## src/rtl/column_sum_scheduler.sv

```systemverilog
// Column-sum sweep scheduler: issues one column-sum job per column, waits for
// completion with a timeout, strobes the result write, and repeats for MAX_ITER sweeps.
//
// state | meaning
// IDLE  | no run active, waiting for start
// ISSUE | cs_start pulse for the selected column
// WAIT  | counting cycles until cs_done or timeout
// WRITE | wr_en pulse, advance column / sweep
// DONE  | run complete, final col_idx/iter_cnt held
// ERR   | column-sum path timed out, err held
module column_sum_scheduler #(
    parameter int NUM_COLS = 3,
    parameter int MAX_ITER = 2,
    parameter int TIMEOUT  = 15,
    parameter int IDX_W    = 8
) (
    input  logic             clk,
    input  logic             rst_n,
    input  logic             start,
    input  logic             abort,
    input  logic             cs_done,
    output logic             cs_start,
    output logic [IDX_W-1:0] col_idx,
    output logic             wr_en,
    output logic [IDX_W-1:0] wr_addr,
    output logic [IDX_W-1:0] iter_cnt,
    output logic             busy,
    output logic             done,
    output logic             err
);

    localparam int WCNT_W = $clog2(TIMEOUT + 1);
    localparam logic [IDX_W-1:0]  LAST_COL  = IDX_W'(NUM_COLS - 1);
    localparam logic [IDX_W-1:0]  LAST_ITER = IDX_W'(MAX_ITER - 1);
    localparam logic [WCNT_W-1:0] WAIT_MAX  = WCNT_W'(TIMEOUT);

    typedef enum logic [2:0] {
        S_IDLE, S_ISSUE, S_WAIT, S_WRITE, S_DONE, S_ERR
    } state_t;

    state_t            r_state;
    logic [WCNT_W-1:0] r_wait_cnt;
    logic [IDX_W-1:0]  r_col_idx;
    logic [IDX_W-1:0]  r_iter_cnt;
    logic              r_cs_start;
    logic              r_wr_en;
    logic              r_busy;
    logic              r_done;
    logic              r_err;

    always_ff @(posedge clk or negedge rst_n) begin
        if (!rst_n) begin
            r_state    <= S_IDLE;
            r_wait_cnt <= '0;
            r_col_idx  <= '0;
            r_iter_cnt <= '0;
            r_cs_start <= 1'b0;
            r_wr_en    <= 1'b0;
            r_busy     <= 1'b0;
            r_done     <= 1'b0;
            r_err      <= 1'b0;
        end else begin
            r_cs_start <= 1'b0;
            r_wr_en    <= 1'b0;
            r_done     <= 1'b0;
            if (abort) begin
                r_state    <= S_IDLE;
                r_wait_cnt <= '0;
                r_col_idx  <= '0;
                r_iter_cnt <= '0;
                r_busy     <= 1'b0;
                r_err      <= 1'b0;
            end else begin
                case (r_state)
                    S_IDLE, S_DONE, S_ERR: begin
                        if (start) begin
                            r_state    <= S_ISSUE;
                            r_wait_cnt <= '0;
                            r_col_idx  <= '0;
                            r_iter_cnt <= '0;
                            r_err      <= 1'b0;
                            r_busy     <= 1'b1;
                            r_cs_start <= 1'b1;
                        end
                    end
                    S_ISSUE: begin
                        // the first WAIT cycle already counts as one cycle waited
                        r_state    <= S_WAIT;
                        r_wait_cnt <= WCNT_W'(1);
                    end
                    S_WAIT: begin
                        if (cs_done) begin
                            r_state <= S_WRITE;
                            r_wr_en <= 1'b1;
                        end else if (r_wait_cnt == WAIT_MAX) begin
                            r_state <= S_ERR;
                            r_err   <= 1'b1;
                            r_busy  <= 1'b0;
                        end else begin
                            r_wait_cnt <= r_wait_cnt + WCNT_W'(1);
                        end
                    end
                    S_WRITE: begin
                        if (r_col_idx != LAST_COL) begin
                            r_col_idx  <= r_col_idx + IDX_W'(1);
                            r_wait_cnt <= '0;
                            r_state    <= S_ISSUE;
                            r_cs_start <= 1'b1;
                        end else if (r_iter_cnt != LAST_ITER) begin
                            r_col_idx  <= '0;
                            r_iter_cnt <= r_iter_cnt + IDX_W'(1);
                            r_wait_cnt <= '0;
                            r_state    <= S_ISSUE;
                            r_cs_start <= 1'b1;
                        end else begin
                            r_state <= S_DONE;
                            r_done  <= 1'b1;
                            r_busy  <= 1'b0;
                        end
                    end
                    default: begin
                        r_state <= S_IDLE;
                        r_busy  <= 1'b0;
                    end
                endcase
            end
        end
    end

    assign cs_start = r_cs_start;
    assign col_idx  = r_col_idx;
    assign wr_en    = r_wr_en;
    assign wr_addr  = r_col_idx;
    assign iter_cnt = r_iter_cnt;
    assign busy     = r_busy;
    assign done     = r_done;
    assign err      = r_err;

endmodule

```

## config.mk

```make
export PLATFORM = ihp-sg13g2
export DESIGN_NAME = column_sum_scheduler
export DESIGN_NICKNAME = d
export VERILOG_FILES = /design/src/rtl/column_sum_scheduler.sv
export SDC_FILE = /design/constraint.sdc
export NUM_CORES = 1
export LEC_CHECK = 0
export ABC_AREA = 1
export BUFFER_PORTS_ARGS = -buffer_cell sg13g2_buf_2
export CORE_MARGIN = 20
export CORE_UTILIZATION = 43
export DETAILED_ROUTE_END_ITERATION = 12
export PLACE_DENSITY = 0.73
export SKIP_CTS_REPAIR_TIMING = 1
export SLEW_MARGIN = 40
export SYNTH_ARGS = -nofsm -noshare
export SYNTH_HDL_FRONTEND = slang
export SYNTH_SLANG_ARGS = --single-unit
```

## constraint.sdc

```tcl
create_clock -name clk -period 2.35 [get_ports clk]
set_input_delay 0.235 -clock clk [delete_from_list [all_inputs] [get_ports clk]]
set_output_delay 0.235 -clock clk [all_outputs]
set_load 0.01 [all_outputs]
```

==> results of run 1 <==
==> how the worst max path moves through the flow <==
stage                                 startpoint                       to  slack (ps)
after CTS                 r_state[2]$_DFFE_PN0P_  iter_cnt[1]$_DFFE_PN0P_         900
after detailed placement                   abort  iter_cnt[1]$_DFFE_PN0P_         920
after global placement                     abort  iter_cnt[1]$_DFFE_PN0P_         980
after global routing      r_state[2]$_DFFE_PN0P_  iter_cnt[2]$_DFFE_PN0P_         790
after floorplan           col_idx[1]$_DFFE_PN0P_  iter_cnt[1]$_DFFE_PN0P_        1360
final                     r_state[2]$_DFFE_PN0P_  iter_cnt[1]$_DFFE_PN0P_         910
==> critical path, cell delays in order (launching register included) <==
cell      delay [ps]
dfrbpq_1         240
inv_8             40
nand2_2           80
nor3_2           210
buf_1            240
nand2_2          110
nand2_2           50
nor2_2            80
inv_4             40
buf_1            130
nand2_1           70
o21ai_1           40
==> cells by family after synthesis <==
kind of cell | after synthesis | synth area share, %
AND/OR/NAND/NOR | 135 | 36.71
XOR/XNOR | 5 | 2.312
flip-flops | 28 | 43.70
buffers and inverters | 42 | 9.653
AO/OA/AOI/OAI | 26 | 7.630
==> power by group through the flow <==
stage          logic (mW)  clock network, mW  registers, mW
6_report            0.267              0.176          0.736
3_5_place_dp        0.268                  0          0.746
5_1_grt             0.300              0.203          0.738
2_1_floorplan       0.186                  0          0.749
4_1_cts             0.270              0.182          0.736
3_3_place_gp        0.265                  0          0.744
==> per-layer routing <==
layer | routed length, um | global-route usage, % | up-vias
Metal1 | - | - | 831
Metal2 | 2919 | 12.21 | 639
Metal3 | 2481 | 8.249 | 12
Metal4 | 45 | 0 | 0
Metal5 | 0 | 0 | -
==> cells in the final DEF, fill, tap and decap left out, types with 5 or more instances in the layout <==
cell	Yosys	routed
buf_4	0	5
nor2_1	22	22
dfrbpq_1	28	28
nand2_2	10	10
nor2_2	8	8
inv_1	24	24
buf_1	8	7
xnor2_1	5	5
nand2_1	58	58
nand3_1	22	22
a21oi_1	11	11
o21ai_1	14	14
buf_2	0	33
==> registers in the layout, summed over array words and instances (netlist names) <==
signal	count
col_idx	8
wr_en	1
r_wait_cnt	4
r_state	3
busy	1
done	1
cs_start	1
err	1
iter_cnt	8
==> cell type report <==
cell class                      count  area share [%]
Timing Repair Buffer               40           10.06
Multi-Input combinational cell    166           42.08
Inverter                           33           6.361
Clock buffer                        5           2.086
Sequential cell                    28           39.42
==> metrics, run 1 <==
status completed; DP Area 0.003407 mm^2; setup TNS 0 ps; cell area after synthesis ~0.0031 mm^2; internal power 0.8754 mW; hold_sp cs_done; Setup crit end kind register; core footprint roughly 0.0067 mm^2; drt initial violations 88; leading area contributor after synthesis dfrbpq_1; Final Setup Violations 0; Yosys warning total 1; most common cell in the netlist nand2_1; unrepaired setup endpoints after global routing no; WL/cell 20.02 um; dpl cells about 270; final instance area 0.003480 mm^2; Hold Path Cell Cnt 2; CP Launch Type register; Cell Pwr Density 338.6 mW/mm^2; share of layout cells above drive strength 1 about a quarter; clock sink count 28; Via Count 1482; Pwr Total 1.178 mW; max-slew violations 0; row count 21; CTS tree done; clock buffer depth 2; Reg2Reg Depth 11; die height about 130 um; top cells by area, synth dfrbpq_1, nand2_1, nand3_1; Port Buffers 33; latest clock arrival within the worst-skew pair 190 ps; Multi-input gate area 0.001464 mm^2; hold worst-path end wr_en$_DFF_PN0_; drt drc 0; CTS root buf buf_4; Avg Inst Size Synth between 10 and 15 um^2; max_slew headroom 90.83%; vias in the first global route ~1600; fin cells 272; Fmax achieved between 600 and 700 MHz; Min Hold Slack 244.0 ps; VDD IR max around 2.2 mV; Synth Register Bits 28; pins over their fanout limit 0; post-detail-place hpwl 4354 um; Area growth syn-to-layout 10.87%; Util after Layout 51.60%; First-pass DRT Iterations 4; Filler Cell Count 414; Tot GR Track Use 4.996%; Reg2Reg Setup Slack roughly 910 ps; actual slew at the worst max-slew pin ~230 ps; Comb power frac between 20% and 30%; H-tree depth 2; register area approximately 0.0014 mm^2; Net Switching 0.3027 mW; CTS Buf Count 5; Yosys top cell area share 43.70%; Top FF cell, synth dfrbpq_1; nets 279; vias per cell 5.449; pre-CTS WS 917.8 ps; Final Hold Vio Count 0; final clock skew 5.491 ps; Critical R2R Launch r_state[2]$_DFFE_PN0P_; # diodes 0; r2r endpoint iter_cnt[1]$_DFFE_PN0P_; # Taps 0; Sequential Power Share 62.5%; syn nets 241; Initial Utilization 46.54%; initial antenna violation count 0; worst path required time between 2000 and 2500 ps; critical path class register to register; Syn Inst Count 236; largest net degree at the start of global routing 9; Leakage 215.7 nW; gp weighted congestion 0.4852; grt ovf 0; register area share after synthesis 43.70%; MaxCap Viol Count 0; peak fanout along the critical path 8; Distinct cells, synth 24; post-route ant nets 0; fin worst setup slack 909.2 ps; Clock Power Share between 10% and 20%; Post-Route WL 5446 um; post-layout min period 1441 ps; Clock Pin Slew Worst Setup and Hold Paths 50 ps; die area 0.01574 mm^2; worst min path class primary input to register; Die Span X between 100 and 150 um; Sw Share 25.69%; first-pass GRT wire length just over 9000 um; total I/O pin count 34; post-route clock period utilization about three fifths; Worst Path Arrival 1510 ps; synth cell count leaders nand2_1, dfrbpq_1, inv_1, nand3_1, nor2_1
(Power assumes the default switching activity.)
==> run 2, diff against run 1 <==
PLACE_DENSITY = 0.76   (was 0.73)
clock period = 1.2 ns   (was 2.35 ns; I/O delays follow)
==> run 2 against run 1 <==
  * Via count is 1.6% higher
  * Non-clock buffer count is 11 higher
  * Sequential cell count stayed put
  * Final area is 2.8% higher
  * Clock power is 98% higher
  * Critical path depth is 3 lower
  * Worst hold slack worse by 110 ps
  * Largest power group unchanged
==> metrics, run 2 (same netlist as run 1, synthesis figures left out) <==
Final Hold Vio Count 0; MaxCap Viol Count 0; CTS root buf buf_4; DP Area 0.003480 mm^2; Setup crit end kind register; Leakage between 200 and 250 nW; CP Launch Type register; Reg2Reg Setup Slack between 80 and 90 ps; share of layout cells above drive strength 1 27.21%; Critical R2R Launch r_state[2]$_DFFE_PN0P_; Fmax achieved between 800 and 900 MHz; latest clock arrival within the worst-skew pair 200 ps; largest net degree at the start of global routing 9; most frequent cells in the layout nand2_1, buf_2, dfrbpq_1; worst min path class primary input to register; pins over their fanout limit 0; drt drc 0; worst-path cell chain inv_8, nand2_2, nor3_2, buf_1, inv_4, a21oi_1, nand3_1, nand2_1; worst path required time approximately 1300 ps; critical path class register to register; H-tree depth 2; CP peak stage delay 220 ps; nets 290; # Taps 0; post-layout min period around 1100 ps; die height 125.4 um; CTS Buf Count 5; Post-Route WL approximately 5600 um; fin cells 283; end of the critical path iter_cnt[5]$_DFFE_PN0P_; grt ovf 0; Clock Pin Slew Worst Setup and Hold Paths 50 ps; setup TNS 0 ps; pre-CTS WS a little over 80 ps; Final Setup Violations 0; final instance area 0.003576 mm^2; vias in the first global route 1545; Worst Path Arrival between 1000 and 1500 ps; actual slew at the worst max-slew pin 227.3 ps; Via Count between 1500 and 2000; max_slew headroom around nine tenths; vias per cell approximately 5.3; Area growth syn-to-layout 13.93%; post-detail-place hpwl 4468 um; Tot GR Track Use 5.016%; VDD IR max ~4.8 mV; initial antenna violation count 0; Pwr Total 2.347 mW; Initial Utilization 46.54%; drt initial violations 86; total I/O pin count 34; die area roughly 0.016 mm^2; CP max-delay cell dfrbpq_2; fin worst setup slack 86.22 ps; post-route ant nets 0; final clock skew 4.236 ps; r2r endpoint iter_cnt[5]$_DFFE_PN0P_; Multi-input gate area ~0.0015 mm^2; cell family with most CP delay simple AND/OR/NAND/NOR gates; row count 21; max-slew violations 0; post-route clock period utilization 92.82%; CTS tree done; Die Span X 125.4 um; clock sink count 28; Min Hold Slack 133.5 ps; unrepaired setup endpoints after global routing no; gp weighted congestion 0.4980; first-pass GRT wire length 9216 um; Reg2Reg Depth 8; clock buffer depth 2; peak fanout along the critical path 6; Util after Layout a little over half; First-pass DRT Iterations 4; commonest non-fill, non-tap cell in the layout nand2_1; core footprint 0.006744 mm^2; Cell Pwr Density 656.3 mW/mm^2; crit path launch r_state[2]$_DFFE_PN0P_; dpl cells 277; Buf/Inv on CP 3; Critical Path Stages 8; register area 0.001374 mm^2; # diodes 0; WL/cell 19.78 um; Filler Cell Count 411; Port Buffers 33; status completed
-- run 2: cell types whose count changed in the layout (fill, tap and decap cells not counted), moves of 2 or more --
cell	change
buf_1	+9
buf_2	+2
nor2_1	-2
nor2_2	+2
-- run 2: worst min-delay path, stage by stage --
cell and delay, ps:
buf_2 70, nand2_1 50, o21ai_1 50
-- run 2: final cells by class --
class / count / area share, %
clock buffer: 5 / 2.029
inverter: 33 / 6.190
sequential: 28 / 38.41
multi-input combinational: 166 / 41.25
timing repair buffer: 51 / 12.13
-- run 2: worst min path at each step --
stage | start | end | slack (ps) | depth (start not counted)
floorplan | rst_n | busy$_DFFE_PN0P_ | 220 | 0
global placement | r_wait_cnt[2]$_DFFE_PN0P_ | r_wait_cnt[2]$_DFFE_PN0P_ | 280 | 2
detailed placement | err$_DFFE_PN0P_ | err$_DFFE_PN0P_ | 280 | 2
CTS | start | cs_start$_DFF_PN0_ | 130 | 3
global route | cs_done | wr_en$_DFF_PN0_ | 130 | 2
finish | start | cs_start$_DFF_PN0_ | 130 | 3
-- run 2: metal layers --
layer | vias up | routed length [um] | part of all wire, % | GRT usage [%]
Metal1 | 851 | - | - | -
Metal2 | 641 | 2974 | 53 | 12.33
Metal5 | - | 0 | 0 | 0
Metal4 | 0 | 53 | 0.95 | 0
Metal3 | 13 | 2570 | 46 | 8.226
-- run 2: where the power goes --
group	total [mW]	switching [mW]	internal [mW]
clock network	0.348	0.193	0.154
registers	1.44	0.0511	1.39
logic	0.561	0.366	0.195
total	2.35	0.610	1.74
